[src/rtl/uart_tx_arbiter_if.sv]
// Handshake bundle between NUM_REQ byte requesters, the round-robin
// arbiter and the downstream UART transmitter.
interface uart_tx_arbiter_if #(
    parameter int NUM_REQ = 4
) ();
    localparam int ID_W = $clog2(NUM_REQ);

    logic [NUM_REQ-1:0]   req_valid;
    logic [NUM_REQ-1:0]   req_ready;
    logic [8*NUM_REQ-1:0] req_data;
    logic [NUM_REQ-1:0]   req_last;
    logic [7:0]           tx_data;
    logic                 tx_valid;
    logic                 tx_ready;
    logic                 grant_valid;
    logic [ID_W-1:0]      grant_id;
    logic                 abort;

    // Requesters plus the UART side: they drive requests and tx_ready.
    modport master (
        output req_valid, req_data, req_last, tx_ready,
        input  req_ready, tx_data, tx_valid, grant_valid, grant_id, abort
    );

    // The arbiter itself.
    modport slave (
        input  req_valid, req_data, req_last, tx_ready,
        output req_ready, tx_data, tx_valid, grant_valid, grant_id, abort
    );
endinterface

[src/rtl/uart_tx_arbiter.sv]
// Packet-granular round-robin arbiter in front of a UART transmitter.
// A requester keeps the byte stream from grant until its req_last byte, so
// packets never interleave. A grant whose holder goes quiet for IDLE_TIMEOUT
// cycles is forcibly released with a one-cycle abort pulse.
module uart_tx_arbiter #(
    parameter int NUM_REQ      = 4,
    parameter int IDLE_TIMEOUT = 1024
) (
    input  logic              clk,
    input  logic              reset,
    uart_tx_arbiter_if.slave  bus
);
    localparam int ID_W  = $clog2(NUM_REQ);
    localparam int CNT_W = (IDLE_TIMEOUT > 1) ? $clog2(IDLE_TIMEOUT) : 1;
    // Counter value at which one more quiet cycle completes the timeout.
    localparam logic [CNT_W-1:0] CNT_LAST  = CNT_W'((IDLE_TIMEOUT > 0) ? IDLE_TIMEOUT - 1 : 0);
    // Pointer starts at the top index so requester 0 is scanned first.
    localparam logic [ID_W-1:0]  PTR_RESET = ID_W'(NUM_REQ - 1);

    typedef enum logic {
        IDLE,
        LOCKED
    } state_t;

    state_t             state;
    state_t             state_next;
    logic [ID_W-1:0]    grant_id_q;
    logic [ID_W-1:0]    last_ptr_q;
    logic [ID_W-1:0]    winner;
    logic [ID_W-1:0]    cand;
    logic               any_req;
    logic [CNT_W-1:0]   idle_cnt_q;
    logic [7:0]         tx_data_q;
    logic               tx_valid_q;
    logic               abort_q;
    logic               slot_free;
    logic               xfer;
    logic               xfer_last;
    logic               timeout_hit;
    logic [NUM_REQ-1:0] req_ready_c;
    logic [7:0]         grant_data;

    // The output register can accept a new byte when empty or draining now.
    assign slot_free = !tx_valid_q || bus.tx_ready;

    // Round-robin pick: first valid requester after the last packet owner.
    always_comb begin
        winner  = '0;
        any_req = 1'b0;
        cand    = '0;
        for (int k = 1; k <= NUM_REQ; k++) begin
            cand = ID_W'((int'(last_ptr_q) + k) % NUM_REQ);
            if (!any_req && bus.req_valid[cand]) begin
                any_req = 1'b1;
                winner  = cand;
            end
        end
    end

    // Byte presented by the current grant holder.
    always_comb begin
        grant_data = '0;
        for (int i = 0; i < NUM_REQ; i++) begin
            if (grant_id_q == ID_W'(i)) begin
                grant_data = bus.req_data[8*i +: 8];
            end
        end
    end

    // Next state, holder's ready, and the transfer/release events.
    always_comb begin
        state_next  = state;
        req_ready_c = '0;
        xfer        = 1'b0;
        xfer_last   = 1'b0;
        timeout_hit = 1'b0;
        case (state)
            IDLE: begin
                if (any_req) begin
                    state_next = LOCKED;
                end
            end
            LOCKED: begin
                req_ready_c[grant_id_q] = slot_free;
                xfer      = bus.req_valid[grant_id_q] && slot_free;
                xfer_last = xfer && bus.req_last[grant_id_q];
                if (xfer_last) begin
                    state_next = IDLE;
                end else if ((IDLE_TIMEOUT > 0) && !bus.req_valid[grant_id_q]
                             && (idle_cnt_q == CNT_LAST)) begin
                    timeout_hit = 1'b1;
                    state_next  = IDLE;
                end
            end
            default: state_next = IDLE;
        endcase
    end

    // FSM state register.
    always_ff @(posedge clk or posedge reset) begin
        if (reset) begin
            state <= IDLE;
        end else begin
            state <= state_next;
        end
    end

    // Grant holder, round-robin pointer and quiet-cycle counter.
    always_ff @(posedge clk or posedge reset) begin
        if (reset) begin
            grant_id_q <= '0;
            last_ptr_q <= PTR_RESET;
            idle_cnt_q <= '0;
        end else if (state == IDLE) begin
            if (any_req) begin
                grant_id_q <= winner;
                idle_cnt_q <= '0;
            end
        end else if (xfer_last || timeout_hit) begin
            last_ptr_q <= grant_id_q;
            grant_id_q <= '0;
            idle_cnt_q <= '0;
        end else if (xfer) begin
            idle_cnt_q <= '0;
        end else if (!bus.req_valid[grant_id_q]) begin
            idle_cnt_q <= idle_cnt_q + 1'b1;
        end
    end

    // Single output stage; a byte may load while the previous one drains.
    always_ff @(posedge clk or posedge reset) begin
        if (reset) begin
            tx_data_q  <= '0;
            tx_valid_q <= 1'b0;
        end else if (xfer) begin
            tx_data_q  <= grant_data;
            tx_valid_q <= 1'b1;
        end else if (bus.tx_ready) begin
            tx_valid_q <= 1'b0;
        end
    end

    // One-cycle abort pulse marking a timeout release.
    always_ff @(posedge clk or posedge reset) begin
        if (reset) begin
            abort_q <= 1'b0;
        end else begin
            abort_q <= timeout_hit;
        end
    end

    assign bus.req_ready   = req_ready_c;
    assign bus.tx_data     = tx_data_q;
    assign bus.tx_valid    = tx_valid_q;
    assign bus.grant_valid = (state == LOCKED);
    assign bus.grant_id    = grant_id_q;
    assign bus.abort       = abort_q;
endmodule

[src/flat_wrapper.sv]
// flat-port wrapper written by rule: the top's interface ports become plain ports
module uart_tx_arbiter_flat 
#(
    parameter int NUM_REQ      = 4,
    parameter int IDLE_TIMEOUT = 1024
)
  (clk, reset, bus_req_valid, bus_req_data, bus_req_last, bus_tx_ready, bus_req_ready, bus_tx_data, bus_tx_valid, bus_grant_valid, bus_grant_id, bus_abort);
  uart_tx_arbiter_if #(.NUM_REQ(NUM_REQ)) bus_i ();
  input  logic clk;
  input  logic reset;
  input wire logic [$bits(bus_i.req_valid)-1:0] bus_req_valid;
  input wire logic [$bits(bus_i.req_data)-1:0] bus_req_data;
  input wire logic [$bits(bus_i.req_last)-1:0] bus_req_last;
  input wire logic [$bits(bus_i.tx_ready)-1:0] bus_tx_ready;
  output wire logic [$bits(bus_i.req_ready)-1:0] bus_req_ready;
  output wire logic [$bits(bus_i.tx_data)-1:0] bus_tx_data;
  output wire logic [$bits(bus_i.tx_valid)-1:0] bus_tx_valid;
  output wire logic [$bits(bus_i.grant_valid)-1:0] bus_grant_valid;
  output wire logic [$bits(bus_i.grant_id)-1:0] bus_grant_id;
  output wire logic [$bits(bus_i.abort)-1:0] bus_abort;
  assign bus_i.req_valid = bus_req_valid;
  assign bus_i.req_data = bus_req_data;
  assign bus_i.req_last = bus_req_last;
  assign bus_i.tx_ready = bus_tx_ready;
  assign bus_req_ready = bus_i.req_ready;
  assign bus_tx_data = bus_i.tx_data;
  assign bus_tx_valid = bus_i.tx_valid;
  assign bus_grant_valid = bus_i.grant_valid;
  assign bus_grant_id = bus_i.grant_id;
  assign bus_abort = bus_i.abort;
  uart_tx_arbiter #(.NUM_REQ(NUM_REQ), .IDLE_TIMEOUT(IDLE_TIMEOUT)) u_core (.clk(clk), .reset(reset), .bus(bus_i));
endmodule
[config.mk]
export PLATFORM = ihp-sg13g2
export DESIGN_NAME = uart_tx_arbiter_flat
export DESIGN_NICKNAME = d
export VERILOG_FILES = /design/src/rtl/uart_tx_arbiter_if.sv /design/src/rtl/uart_tx_arbiter.sv /design/src/flat_wrapper.sv
export SDC_FILE = /design/constraint.sdc
export NUM_CORES = 1
export LEC_CHECK = 0
export ABC_AREA = 1
export BUFFER_PORTS_ARGS = -buffer_cell sg13g2_buf_2
export CAP_MARGIN = 20
export CORE_MARGIN = 20
export CORE_UTILIZATION = 50
export CTS_CLUSTER_DIAMETER = 120
export DETAILED_ROUTE_END_ITERATION = 16
export HOLD_SLACK_MARGIN = 0.03
export PLACE_DENSITY = 0.85
export SYNTH_ARGS = -nofsm -noshare
export SYNTH_HDL_FRONTEND = slang
export SYNTH_SLANG_ARGS = --single-unit
[constraint.sdc]
create_clock -name clk -period 2.1 [get_ports clk]
set_input_delay 0.21 -clock clk [delete_from_list [all_inputs] [get_ports clk]]
set_output_delay 0.21 -clock clk [all_outputs]
set_load 0.05 [all_outputs]
[ihp-sg13g2_excerpts/config.mk]
# From ihp-sg13g2/config.mk (excerpt)
# A value set with ?= is a default, which the design's own settings replace.
export DONT_USE_CELLS += \
sg13g2_lgcp_1 \
sg13g2_sighold \
sg13g2_slgcp_1 \
sg13g2_dfrbp_2
export IO_PLACER_V ?= Metal2
export IO_PLACER_H ?= Metal3
export MIN_ROUTING_LAYER    ?= Metal2
export MAX_ROUTING_LAYER    ?= Metal5
[ihp-sg13g2_excerpts/tech.lef]
# From ihp-sg13g2/lef/sg13g2_tech.lef (excerpt)
LAYER Metal1
  TYPE ROUTING ;
  DIRECTION HORIZONTAL ;
  PITCH 0.42 ;
  WIDTH 0.16 ;
END Metal1
LAYER Metal2
  TYPE ROUTING ;
  DIRECTION VERTICAL ;
  PITCH 0.48 ;
  WIDTH 0.20 ;
END Metal2
LAYER Metal3
  TYPE ROUTING ;
  DIRECTION HORIZONTAL ;
  PITCH 0.42 ;
  WIDTH 0.20 ;
END Metal3
LAYER Metal4
  TYPE ROUTING ;
  DIRECTION VERTICAL ;
  PITCH 0.48 ;
  WIDTH 0.20 ;
END Metal4
LAYER Metal5
  TYPE ROUTING ;
  DIRECTION HORIZONTAL ;
  PITCH 0.42 ;
  WIDTH 0.20 ;
END Metal5
# From ihp-sg13g2/lef/sg13g2_stdcell.lef (excerpt)
SITE CoreSite
  CLASS CORE ;
  SIZE 0.48 BY 3.78 ;
END CoreSite
[ihp-sg13g2_excerpts/setRC.tcl]
# From ihp-sg13g2/setRC.tcl (excerpt)
# Resistance in kohm and capacitance in pF, per um of wire. Final timing uses extracted values instead.
set_layer_rc -layer Metal2 -resistance 2.53519E-03 -capacitance 1.69121E-04
set_layer_rc -layer Metal3 -resistance 1.54329E-03 -capacitance 1.82832E-04
set_layer_rc -layer Metal4 -resistance 6.31424E-04 -capacitance 1.66454E-04
set_layer_rc -layer Metal5 -resistance 6.84051E-04 -capacitance 8.57431E-05
set_wire_rc -signal -resistance 2.07259E-03 -capacitance 1.73072E-04
set_wire_rc -clock -resistance 2.48603E-03 -capacitance 1.44812E-04
[ihp-sg13g2_excerpts/cells.lib]
/* An excerpt, not the whole library; the values are those that the flow read. It holds, for a
   selection of cell families, the type with the most instances after synthesis of the first run.
   Some cells of the worst setup path after layout of the first run are included. Some of that
   path's arcs have their delay table, with only the index points near the path's slews and loads.
   Other cells, attributes and tables are omitted. */
/* ihp-sg13g2/lib/sg13g2_stdcell_typ_1p20V_25C.lib */
library (sg13g2_stdcell_typ_1p20V_25C) {
  delay_model : table_lookup;
  capacitive_load_unit (1,pf);
  leakage_power_unit : "1pW";
  time_unit : "1ns";
  voltage_unit : "1V";
  input_threshold_pct_fall : 50;
  input_threshold_pct_rise : 50;
  nom_temperature : 25;
  nom_voltage : 1.2;
  output_threshold_pct_fall : 50;
  output_threshold_pct_rise : 50;
  slew_lower_threshold_pct_fall : 20;
  slew_lower_threshold_pct_rise : 20;
  slew_upper_threshold_pct_fall : 80;
  slew_upper_threshold_pct_rise : 80;
  operating_conditions (sg13g2_stdcell_typ_1p20V_25C) {
    process : 1;
    temperature : 25;
    voltage : 1.2;
  }
  lu_table_template (TIMING_DELAY_7x7ds1) {
    variable_1 : input_net_transition;
    variable_2 : total_output_net_capacitance;
  }
  cell (sg13g2_a22oi_1) {
    area : 10.8486;
    cell_leakage_power : 138.865;
    pin (Y) {
      direction : "output";
      function : "!((A1*A2)+(B1*B2))";
    }
    pin (A1) {
      direction : "input";
      capacitance : 0.00310361;
    }
    pin (A2) {
      direction : "input";
      capacitance : 0.00309569;
    }
    pin (B1) {
      direction : "input";
      capacitance : 0.00303787;
    }
    pin (B2) {
      direction : "input";
      capacitance : 0.00301539;
    }
  }
  cell (sg13g2_buf_1) {
    area : 7.2576;
    pin (X) {
      direction : "output";
      function : "A";
      timing () {
        related_pin : "A";
        timing_sense : positive_unate;
        timing_type : combinational;
        cell_fall (TIMING_DELAY_7x7ds1) {
          index_1 ("0.0186, 0.0966, 0.174");
          index_2 ("0.001, 0.0234, 0.039");
          values ( \
            "0.0526983, 0.107891, 0.142774", \
            "0.0854813, 0.142136, 0.177085", \
            "0.105421, 0.163464, 0.198522" \
          );
        }
      }
    }
    pin (A) {
      direction : "input";
      capacitance : 0.00226339;
    }
  }
  cell (sg13g2_dfrbpq_1) {
    area : 48.9888;
    cell_leakage_power : 510.516;
    pin (Q) {
      direction : "output";
      function : "IQ";
      timing () {
        related_pin : "CLK";
        timing_sense : non_unate;
        timing_type : rising_edge;
        cell_rise (TIMING_DELAY_7x7ds1) {
          index_1 ("0.0186, 0.0966");
          index_2 ("0.001, 0.0234, 0.039");
          values ( \
            "0.156312, 0.221556, 0.264872", \
            "0.193883, 0.259702, 0.303134" \
          );
        }
      }
    }
    pin (CLK) {
      direction : "input";
      capacitance : 0.00276968;
    }
    pin (D) {
      direction : "input";
      capacitance : 0.00141962;
    }
    pin (RESET_B) {
      direction : "input";
      capacitance : 0.00508666;
    }
    ff (IQ,IQN) {
      clear : "RESET_B'";
      clocked_on : "CLK";
      next_state : "D";
    }
  }
  cell (sg13g2_inv_1) {
    area : 5.4432;
    cell_leakage_power : 63.0032;
    pin (Y) {
      direction : "output";
      function : "!(A)";
      timing () {
        related_pin : "A";
        timing_sense : negative_unate;
        timing_type : combinational;
        cell_fall (TIMING_DELAY_7x7ds1) {
          index_1 ("0.0966, 0.174");
          index_2 ("0.001, 0.0234");
          values ( \
            "0.0396842, 0.11785", \
            "0.0504068, 0.151895" \
          );
        }
      }
    }
    pin (A) {
      direction : "input";
      capacitance : 0.00286745;
    }
  }
  cell (sg13g2_nand2_1) {
    area : 7.2576;
    cell_leakage_power : 81.2456;
    pin (Y) {
      direction : "output";
      function : "!(A*B)";
      timing () {
        related_pin : "A";
        timing_sense : negative_unate;
        timing_type : combinational;
        cell_fall (TIMING_DELAY_7x7ds1) {
          index_1 ("0.0966, 0.174");
          index_2 ("0.001, 0.0234, 0.039");
          values ( \
            "0.0529312, 0.165599, 0.230177", \
            "0.0657727, 0.201198, 0.27019" \
          );
        }
      }
    }
    pin (A) {
      direction : "input";
      capacitance : 0.00288593;
    }
    pin (B) {
      direction : "input";
      capacitance : 0.00297812;
    }
  }
  cell (sg13g2_nor2_2) {
    area : 10.8864;
    pin (Y) {
      direction : "output";
      function : "!(A+B)";
      timing () {
        related_pin : "A";
        timing_sense : negative_unate;
        timing_type : combinational;
        cell_fall (TIMING_DELAY_7x7ds1) {
          index_1 ("0.174, 0.3294, 0.6408");
          index_2 ("0.001, 0.0234");
          values ( \
            "0.0630889, 0.119788", \
            "0.0821447, 0.160538", \
            "0.107761, 0.21851" \
          );
        }
      }
    }
    pin (A) {
      direction : "input";
      capacitance : 0.00580332;
    }
    pin (B) {
      direction : "input";
      capacitance : 0.00560432;
    }
  }
  cell (sg13g2_o21ai_1) {
    area : 9.072;
    pin (Y) {
      direction : "output";
      function : "!((A1+A2)*B1)";
      timing () {
        related_pin : "A2";
        timing_sense : negative_unate;
        timing_type : combinational;
        cell_rise (TIMING_DELAY_7x7ds1) {
          index_1 ("0.0186, 0.0966, 0.174");
          index_2 ("0.001, 0.0234");
          values ( \
            "0.0584838, 0.216364", \
            "0.0878974, 0.251992", \
            "0.108542, 0.286795" \
          );
        }
      }
    }
    pin (A1) {
      direction : "input";
      capacitance : 0.00337155;
    }
    pin (A2) {
      direction : "input";
      capacitance : 0.0033406;
    }
    pin (B1) {
      direction : "input";
      capacitance : 0.00320963;
    }
  }
}
---- The excerpt's cells in the synthesized netlist of the first run ----
cells by type
  library cell      count  area of all instances (µm²)
  nand2_1           33     239.5
  dfrbpq_1          25     1,224.7
  inv_1             22     119.8
  a22oi_1           19     206.1
  o21ai_1           12     108.9
  nor2_2            2      21.8
  buf_1             2      14.5
  other types (15)  80     787.4
  total             195    2,722.7

---- Cell delays on the worst setup path of the routed design of the first run ----
With extracted wires. A load is pins plus wire; the timer also models wire resistance, so a delay can differ from the table's value at that load.
launch
  path kind ............................... register to register
  clock arrival at the launching flip-flop .. 0.1992 ns
arcs
  library cell  arc       edges         wire delay to the input (ns)  slew at the input (ns)  fanout  output load (pF)  cell delay (ns)
  dfrbpq_1      CLK -> Q  rise -> rise  0.0000                        0.0463                  4       0.0189            0.2219
  buf_1         A -> X    rise -> rise  0.0002                        0.0845                  6       0.0238            0.1449
  inv_1         A -> Y    rise -> fall  0.0002                        0.1034                  4       0.0175            0.0998
  o21ai_1       A2 -> Y   fall -> rise  0.0000                        0.0780                  2       0.0110            0.1536
  nand2_1       A -> Y    rise -> fall  0.0002                        0.1435                  5       0.0200            0.1678
  nor3_1        C -> Y    fall -> rise  0.0001                        0.1446                  2       0.0103            0.1786
  nor2_2        A -> Y    rise -> fall  0.0001                        0.1788                  5       0.0199            0.1120
  buf_1         A -> X    fall -> fall  0.0001                        0.0745                  5       0.0170            0.1163
  buf_1         A -> X    fall -> fall  0.0001                        0.0615                  8       0.0320            0.1457
  o21ai_1       A2 -> Y   fall -> rise  0.0003                        0.1047                  1       0.0043            0.1141
end of the path
  data arrival time ....................... 1.6552 ns
  data required time ...................... 2.1683 ns
  path slack .............................. 0.5131 ns

==> impl_results.md, run 1 <==
* Outcome: complete, no violations
* Initial antenna violation count at 0
* CTS tree: done
* Wirelength, routed at 6059 um
* Vias in the first global route at 1567
* Detailed-route DRC error count at 0
* Ys Warns at 1
* Distinct cells, synth at 22
* Cell mode on critical path: buf_1
* Number of top-level pins at 60
* Hold crit path type: input pin to register
* Fmax at about 0.63 GHz
* Buffers on Ports at 59
* Leakage at about 120 nW
* Area delta synth->final at 23.85%
* Worst R2R Path Depth at 9
* Commonest cells after routing, fill and taps aside: buf_2, nand2_1, inv_1, dfrbpq_1, a22oi_1
* ANT nets after route at 0
* H-tree levels at 2
* N_diodes at 0
* Synth area leaders: dfrbpq_1, nand2_1, a22oi_1
* Clock-pin slew on the worst setup and hold paths at about 0.050 ns
* Final Cell Area at around 3400 sq um
* Routability Congestion at ~0.46
* Reg-to-Reg End: u_core.idle_cnt_q[4]
* Core Area at about 5000 sq um
* DRT Metal2 WL at between 3000 and 4000 um
* Critical path required time at between 2 and 2.5 ns
* Cts repair resizes at 0
* Cell breakdown of the critical path: buf_1, inv_1, o21ai_1, nand2_1, nor3_1, nor2_2, buf_1, buf_1, o21ai_1
* Synthesized Nets at 238
* Final hold vios at 0
* WHS Path Cells at 2
* DR WL Metal3 at 2890 um
* Largest net degree at the start of global routing at 9
* Fillers at 266
* Vias per cell at 5.807
* Post-synthesis instance total at 195
* Maximum root-to-sink buffer count at 2
* Tap cells at 0
* Routed via count at 1562
* Initial Util at between 50% and 60%
* Full die area at between 10000 and 15000 sq um
* Cell Pwr Density at around 650 nW/um^2
* CTS Buf Count at 5
* Clock Sinks at 25
* Nets@finish at slightly above 300
* DP Worst Slack at ~0.55 ns
* First-pass GRT wire length at around 9500 um
* Fin crit period at 1.587 ns
* Uppermost layer routed: Metal4
* Yosys reg bits at 25
* VDD IR-drop max at between 0.006 and 0.007 V
* Finish-stage setup viols at 0
* CP max stage cell: dfrbpq_1
* Post-Route Utilization at between 60% and 70%
* Area after DPL at 3284 sq um
* Wire per inst at about 23 um
* Most common cell after layout, fill and taps aside: buf_2
* Setup WS post-layout at a little over 0.5 ns
* Max-fanout violation count at 0
* Fraction of layout cells with a size suffix above 1 at between 20% and 30%
* Top cell type's share of synthesized area at between 40% and 50%
* DIE HEIGHT at ~110 um
* GR Util All Layers at roughly 6.7%
* Tcrit/Tclk final at roughly 76%
* Detailed placer's ending HPWL at 5042 um
* Row Count at 18
* Worst Tran Pin Value at around 0.28 ns
* Pre-Repair DR Iteration Count at 4
* Root buf cell: buf_4
* Worst Skew at around 0.0022 ns
* Fin Setup TNS at 0 ns
* Total grt overflow at 0
* Slowest Stage Delay on Critical Path at roughly 0.22 ns
* Reg-to-reg slack, setup at 0.51 ns
* Synth area leader: dfrbpq_1
* Worst Setup Path Type: register to register
* Die width at 113.8 um
* Post-Syn Area per Cell at between 10 and 15 sq um
* Hold EP: u_core.bus.tx_valid
* R2r startpoint: u_core.last_ptr_q[0]
* Pins Over Slew Limit at 0
* Min-delay src: bus_tx_ready
* RSZ-0062 raised after global routing: false
* Sequential-to-total area share from yosys stat at between 40% and 50%
* Critical Path Sink Type: register
* Metal4 Routed Length at between 100 and 150 um
* Worst skew pair latency at around 0.20 ns
* Worst EP arrival at 1.66 ns
* Startpoint Class: register
* Crit path max fanout at 8
* First DRT Iteration DRCs at between 70 and 80
* CTS Hold Buffers Added at 0
* Rel. slew slack at between 80% and 90%
* Mapped Area at roughly 2700 sq um
* Post-CTS setup buffers at 0
* Max Cap Viol at 0
## state kept, by name, indices dropped and copies added (netlist names)
register                count
u_core.bus.tx_valid         1
u_core.idle_cnt_q          10
u_core.bus.grant_valid      1
u_core.bus.abort            1
u_core.last_ptr_q           2
u_core.bus.grant_id         2
u_core.bus.tx_data          8
## area by class of cell
| class | instances | area, sq um | area share, % |
|---|---|---|---|
| Inverter | 22 | 119.8 | 3.550 |
| Clock inverter | 3 | 16.33 | 0.4841 |
| Sequential cell | 25 | 1225 | 36.31 |
| Clock buffer | 5 | 72.58 | 2.152 |
| Timing Repair Buffer | 71 | 622.3 | 18.45 |
| Multi-Input combinational cell | 143 | 1317 | 39.05 |
## Yosys cell counts
cell,n
a21o_1,8
nor2b_1,6
dfrbpq_1,25
xnor2_1,4
inv_1,22
nand2_2,2
nand2_1,33
nand2b_1,4
nor3_2,2
and2_1,1
buf_1,2
a21oi_1,16
nand4_1,2
a22oi_1,19
o21ai_1,12
nor2_2,2
buf_8,1
nor2_1,17
nor3_1,4
nand3_1,11
buf_2,1
buf_4,1
## metal layers
metal / global-route usage (%) / vias up
Metal3: 10.92 / 27
Metal1: - / 834
Metal4: 0 / 0
Metal5: 0 / -
Metal2: 16.74 / 701
## worst max-delay path: cells and delay by family (launching register included)
family | cells | cell delay (ns)
buffers and inverters | 4 | 0.51
and+or+nand+nor | 3 | 0.46
AOI/OAI and AO/OA | 2 | 0.26
DFF | 1 | 0.22
## per-stage QoR
stage	power (mW)	hold WS (ns)	instances
after floorplan	1.728	0.2662	195
after global placement	1.977	0.2805	261
after detailed placement	1.994	0.2803	261
after CTS	2.195	0.1490	269
after global routing	2.338	0.1448	269
final	2.192	0.1572	269
## worst max path at each step
stage                                start              endpoint  cells past startpoint
floorplan           u_core.bus.grant_id[1]      bus_req_ready[2]                      3
global placement      u_core.last_ptr_q[0]  u_core.idle_cnt_q[4]                      9
global route          u_core.last_ptr_q[0]  u_core.idle_cnt_q[3]                     10
CTS                   u_core.last_ptr_q[0]  u_core.idle_cnt_q[4]                      9
detailed placement    u_core.last_ptr_q[0]  u_core.idle_cnt_q[3]                     10
finish                u_core.last_ptr_q[0]  u_core.idle_cnt_q[4]                      9
## cells by family after synthesis
family	count (synthesis)	synth area share [%]
simple gates	84	25.59
compound gates	55	20.63
buf+inv	27	6.664
xor+xnor	4	2.132
flops	25	44.98
## where the power goes
| part | switching [mW] | total, mW | internal [mW] |
|---|---|---|---|
| logic | 0.702 | 1.05 | 0.348 |
| clock network | 0.107 | 0.199 | 0.0923 |
| registers | 0.0727 | 0.944 | 0.871 |
No activity file was read; power rests on OpenSTA's default activity.
==> run 2, diff against run 1 <==
--- a/config.mk
+++ b/config.mk
@@ -5,15 +5,15 @@
 export SDC_FILE = /design/constraint.sdc
 export NUM_CORES = 1
 export LEC_CHECK = 0
-export ABC_AREA = 1
+export ABC_AREA = 0
 export BUFFER_PORTS_ARGS = -buffer_cell sg13g2_buf_2
 export CAP_MARGIN = 20
 export CORE_MARGIN = 20
-export CORE_UTILIZATION = 50
+export CORE_UTILIZATION = 46
 export CTS_CLUSTER_DIAMETER = 120
 export DETAILED_ROUTE_END_ITERATION = 16
 export HOLD_SLACK_MARGIN = 0.03
-export PLACE_DENSITY = 0.85
+export PLACE_DENSITY = 0.82
 export SYNTH_ARGS = -nofsm -noshare
 export SYNTH_HDL_FRONTEND = slang
 export SYNTH_SLANG_ARGS = --single-unit
==> constraint.sdc (replaced) <==
create_clock -name clk -period 1.3 [get_ports clk]
set_input_delay 0.13 -clock clk [delete_from_list [all_inputs] [get_ports clk]]
set_output_delay 0.13 -clock clk [all_outputs]
set_load 0.05 [all_outputs]
==> impl_results.md, run 2 <==
* Outcome: complete, no violations
* Yosys reg bits at 25
* Post-synthesis instance total at 157
* First-pass GRT wire length at approximately 9600 um
* Cell Pwr Density at just over 1000 nW/um^2
* Synthesized Nets at 200
* Startpoint Class: register
* Mapped Area at 2849 sq um
* Post-Syn Area per Cell at 18.14 sq um
* Total grt overflow at 0
* Fin Setup TNS at 0 ns
* Initial Util at a little under 50%
* Clock Sinks at 25
* Clock-pin slew on the worst setup and hold paths at roughly 0.040 ns
* First DRT Iteration DRCs at a little under 80
* Top cell type's share of synthesized area at between 40 and 50%
* Detailed-route DRC error count at 0
* Wirelength, routed at approximately 6400 um
* N_diodes at 0
* Worst skew pair latency at 0.20 ns
* Rel. slew slack at around nine tenths
* Row Count at 20
* Worst Path Buf+Inv at 3
* Worst Setup Path Type: register to primary output
* Worst Skew at roughly 0.0067 ns
* Most numerous cell in the Yosys netlist: dfrbpq_1
* Wire per inst at between 20 and 30 um
* Full die area at 14090 sq um
* Vias per cell at around 6.2
* Slowest Stage Delay on Critical Path at 0.23 ns
* Switching Share at between 30% and 40%
* Fmax at around 0.85 GHz
* Most common cell after layout, fill and taps aside: buf_2
* Pint at approximately 2.3 mW
* RSZ-0062 raised after global routing: false
* Most flop-heavy register: u_core.idle_cnt_q
* Ys Warns at 1
* CTS Buf Count at 5
* Fin crit period at between 1 and 1.5 ns
* Max-fanout violation count at 0
* Maximum root-to-sink buffer count at 2
* Area after DPL at between 3000 and 4000 sq um
* H-tree levels at 2
* Max reg flops at 10
* Core Area at around 5900 sq um
* Distinct cells, synth at 28
* Buffers on Ports at 59
* Root buf cell: buf_4
* Fraction of layout cells with a size suffix above 1 at about a third
* Routability Congestion at ~0.52
* Net Switching at 1.252 mW
* Detailed placer's ending HPWL at roughly 5300 um
* Routed via count at about 1400
* Leakage at approximately 170 nW
* Worst Tran Pin Value at ~0.25 ns
* Clock power frac at 9.0%
* Worst EP arrival at ~1.1 ns
* Flop pwr share at between 40% and 50%
* ANT nets after route at 0
* Largest net degree at the start of global routing at 9
* Max Cap Viol at 0
* CP max stage cell: dfrbpq_2
* Crit path max fanout at 7
* VDD IR-drop max at roughly 0.0056 V
* Initial antenna violation count at 0
* Vias in the first global route at roughly 1400
* Synth area leader: dfrbpq_1
* Critical path required time at around 1.2 ns
* CTS tree: done
* DIE HEIGHT at about 120 um
* Cell family with most CP delay: buffers and inverters
* Pins Over Slew Limit at 0
* Post-synth top cells: dfrbpq_1, nand2_1, mux2_1, nor2_1
* Final Cell Area at 3466 sq um
* Die width at 118.7 um
* Tap cells at 0
* Post-Route Utilization at between 50% and 60%
* GR Util All Layers at between 6 and 7%
* Commonest cells after routing, fill and taps aside: buf_2, dfrbpq_1, inv_1, nand2_1
* Nets@finish at between 200 and 300
* Critical Path Sink Type: primary output
* Finish-stage setup viols at 0
* Comb pwr share at 47.2%
* Dominant synthesized flop cell: dfrbpq_1
* Synth area leaders: dfrbpq_1, mux4_1, mux2_1
* Pre-Repair DR Iteration Count at 4
* Cell mode on critical path: buf_2
* Final hold vios at 0
* Hold crit path type: input pin to register
* Number of top-level pins at 60
* Tcrit/Tclk final at between 90% and 100%
* Sequential-to-total area share from yosys stat at 43.00%
* CTS Hold Buffers Added at 0
* Area delta synth->final at 21.66%
* Cell breakdown of the critical path: buf_1, buf_2, nor3_1, buf_2
## run 2: worst register-to-register path, stage by stage, from the launching register on
cell,delay (ns)
dfrbpq_1,0.25
nand4_1,0.20
nor4_1,0.20
o21ai_1,0.17
nand2_2,0.09
mux2_1,0.17
## run 2: routing by layer
layer / GRT usage (%) / vias to the layer above / wire (um) / part of all wire, %
Metal5: 0 / - / 0 / 0
Metal4: 0 / 0 / 199 / 3.1
Metal3: 8.389 / 38 / 2378 / 37
Metal2: 18.23 / 649 / 3795 / 60
Metal1: - / 744 / - / -
## run 2: timing repair
action | 4_1_cts | 5_1_grt
setup buffers | 0 | 1
resized for setup | 0 | 2
setup endpoints to repair | 0 | 4
## run 2: final timing paths
check                      cells past startpoint              startpoint                    to  slack [ns]
max reg2reg                                    5    u_core.idle_cnt_q[1]  u_core.last_ptr_q[0]        0.12
min                                            3            bus_tx_ready   u_core.bus.tx_valid        0.23
max in group asynchronous                      3                   reset  u_core.idle_cnt_q[5]        0.70
max                                            4  u_core.bus.grant_id[1]      bus_req_ready[0]        0.12
min in group asynchronous                      2                   reset  u_core.last_ptr_q[1]        0.29
min reg2reg                                    2    u_core.idle_cnt_q[7]  u_core.idle_cnt_q[7]        0.30
## run 2: layout make-up
| type | count | area (sq um) |
|---|---|---|
| Sequential cell | 25 | 1228 |
| Clock inverter | 3 | 16.33 |
| Inverter | 11 | 59.88 |
| Clock buffer | 5 | 72.58 |
| Multi-Input combinational cell | 115 | 1462 |
| Fill cell | 315 | 2449 |
| Timing Repair Buffer | 71 | 626.0 |
## run 2: power by group through the flow
stage / logic (mW) / clock network, mW / registers (mW)
after floorplan: 1.05 / 0 / 1.80
after global placement: 1.62 / 0 / 1.54
after detailed placement: 1.64 / 0 / 1.55
after CTS: 1.65 / 0.323 / 1.53
after global routing: 1.75 / 0.351 / 1.56
final: 1.66 / 0.316 / 1.54
## run 2: per-stage QoR
stage,setup WS (ns),cells,hold slack (ns),power [mW]
floorplan,-0.05790,157,0.2635,2.844
detailed placement,0.1499,221,0.2913,3.191
global route,0.008465,230,0.2488,3.658
CTS,0.04381,229,0.2214,3.506
finish,0.1182,230,0.2300,3.509
global placement,0.1867,221,0.2772,3.161
## run 2: logic make-up after synthesis
family,Yosys count,synth area share (%)
simple gates,65,20.51
mux,22,21.02
buf+inv,17,5.669
compound gates,28,9.799
flops,25,43.00
==> run 3, diff against run 2 <==
--- a/config.mk
+++ b/config.mk
@@ -13,7 +13,7 @@
 export CTS_CLUSTER_DIAMETER = 120
 export DETAILED_ROUTE_END_ITERATION = 16
 export HOLD_SLACK_MARGIN = 0.03
-export PLACE_DENSITY = 0.82
+export PLACE_DENSITY = 0.77
 export SYNTH_ARGS = -nofsm -noshare
 export SYNTH_HDL_FRONTEND = slang
 export SYNTH_SLANG_ARGS = --single-unit
==> impl_results.md, run 3 (same netlist as run 2, synthesis figures left out) <==
* Outcome: complete, no violations
* Area after DPL at between 3000 and 4000 sq um
* N_diodes at 0
* Worst Tran Pin Value at around 0.25 ns
* Worst Setup Path Type: register to primary output
* Detailed placer's ending HPWL at about 5300 um
* Most common cell after layout, fill and taps aside: buf_2
* Tap cells at 0
* Commonest cells after routing, fill and taps aside: buf_2, dfrbpq_1, inv_1, nand2_1
* Buffers on Ports at between 50 and 60
* Initial antenna violation count at 0
* Nets@finish at 271
* Row Count at 20
* Number of top-level pins at 60
* Hold crit path type: input pin to asynchronous set/reset pin
* Worst Skew at 0.005056 ns
* Detailed-route DRC error count at 0
* Rel. slew slack at 89.86%
* CP max stage cell: dfrbpq_2
* Slowest Stage Delay on Critical Path at 0.22 ns
* Worst EP arrival at roughly 1.1 ns
* Post-Route Utilization at 58.53%
* Area delta synth->final at 21.53%
* Die width at between 100 and 150 um
* Leakage at between 150 and 200 nW
* Tcrit/Tclk final at between 90 and 100%
* Cell Pwr Density at between 1000 and 1500 nW/um^2
* Worst Path Buf+Inv at 3
* Fin crit period at approximately 1.2 ns
* CTS tree: done
* Max-fanout violation count at 0
* Fmax at 0.8408 GHz
* Full die area at 14090 sq um
* DIE HEIGHT at between 100 and 150 um
* Critical path required time at 1.17 ns
* ANT nets after route at 0
* DR WL Metal3 at 2795 um
* Vias in the first global route at between 1000 and 1500
* Wirelength, routed at around 6300 um
* Final hold slack at roughly 0.19 ns
* Routability Congestion at 0.5797
* Most flop-heavy register: u_core.idle_cnt_q
* Critical Path Sink Type: primary output
* Routed via count at ~1400
* GR Util All Layers at under 10%
* Total grt overflow at 0
* VDD IR-drop max at between 0.005 and 0.006 V
* Root buf cell: buf_4
* Finish-stage setup viols at 0
* Max Cap Viol at 0
* Largest net degree at the start of global routing at 9
* Initial Util at between 40% and 50%
* Startpoint Class: register
* Wire per inst at around 28 um
* Maximum root-to-sink buffer count at 2
* Fraction of layout cells with a size suffix above 1 at around a third
* Crit path max fanout at 8
* CTS Buf Count at 5
* Core Area at slightly below 6000 sq um
* Clock Sinks at 25
* Cell breakdown of the critical path: buf_1, buf_4, nor3_1, buf_2
* Worst skew pair latency at 0.20 ns
* Max reg flops at 10
* First DRT Iteration DRCs at about 70
* Design Power at about 3.5 mW
* First-pass GRT wire length at between 9000 and 10000 um
* Dpl cells at around 220
* Pre-Repair DR Iteration Count at 4
* Final Cell Area at roughly 3500 sq um
* Non-Filler Instances at about 230
* Cell family with most CP delay: buffers and inverters
* Clock-pin slew on the worst setup and hold paths at ~0.050 ns
* DRT Metal2 WL at about 3400 um
* Pins Over Slew Limit at 0
* Metal4 Routed Length at between 100 and 150 um
* Final hold vios at 0
* H-tree levels at 2
* RSZ-0062 raised after global routing: false
* Vias per cell at slightly above 6
[run 3: changes by cell type in the layout (fill, tap and decap cells not counted)]
cell	before	now
buf_4	5	6
buf_2	61	59
[run 3: report_power, final]
part | switching, mW | internal (mW)
Combinational | 0.943 | 0.723
Clock | 0.176 | 0.149
Sequential | 0.137 | 1.39
Total | 1.26 | 2.26
[run 3: per-layer routing]
layer / up-vias / track usage [%] / share of wire [%]
Metal1: 740 / - / -
Metal2: 630 / 17.04 / 54
Metal3: 42 / 9.918 / 44
Metal4: 0 / 0 / 2.3
Metal5: - / 0 / 0
[run 3: layout make-up]
| class | count | area (sq um) |
|---|---|---|
| repair buffers | 70 | 622.3 |
| flip-flops and latches | 25 | 1228 |
| clock buffers | 5 | 72.58 |
| multi-input cells | 115 | 1462 |
| fillers | 322 | 2453 |
| clock inverters | 3 | 16.33 |
| inverters | 11 | 59.88 |
[run 3: metrics by stage]
stage | setup TNS (ns) | setup slack [ns]
floorplan | -0.1114 | -0.05790
global placement | 0 | 0.1528
detailed placement | 0 | 0.1371
CTS | 0 | 0.06598
global route | 0 | 0.01773
finish | 0 | 0.1107
[run 3: final timing paths]
path	from	endpoint	slack [ns]	cells past startpoint
max in group asynchronous	reset	u_core.bus.tx_data[6]	0.80	3
hold / removal	reset	u_core.idle_cnt_q[0]	0.19	2
setup reg to reg	u_core.bus.grant_valid	u_core.idle_cnt_q[1]	0.13	6
hold reg to reg	u_core.idle_cnt_q[7]	u_core.idle_cnt_q[7]	0.30	2
setup / recovery	u_core.bus.grant_id[0]	bus_req_ready[0]	0.11	4
min in group clk	bus_tx_ready	u_core.bus.tx_valid	0.20	3
[run 3: timing repair]
| item | CTS | global route |
|---|---|---|
| hold endpoints to repair | 0 | 0 |
| hold buffers | 0 | 0 |
| setup buffers | 0 | 0 |
| resized for setup | 0 | 1 |
| setup endpoints to repair | 0 | 1 |
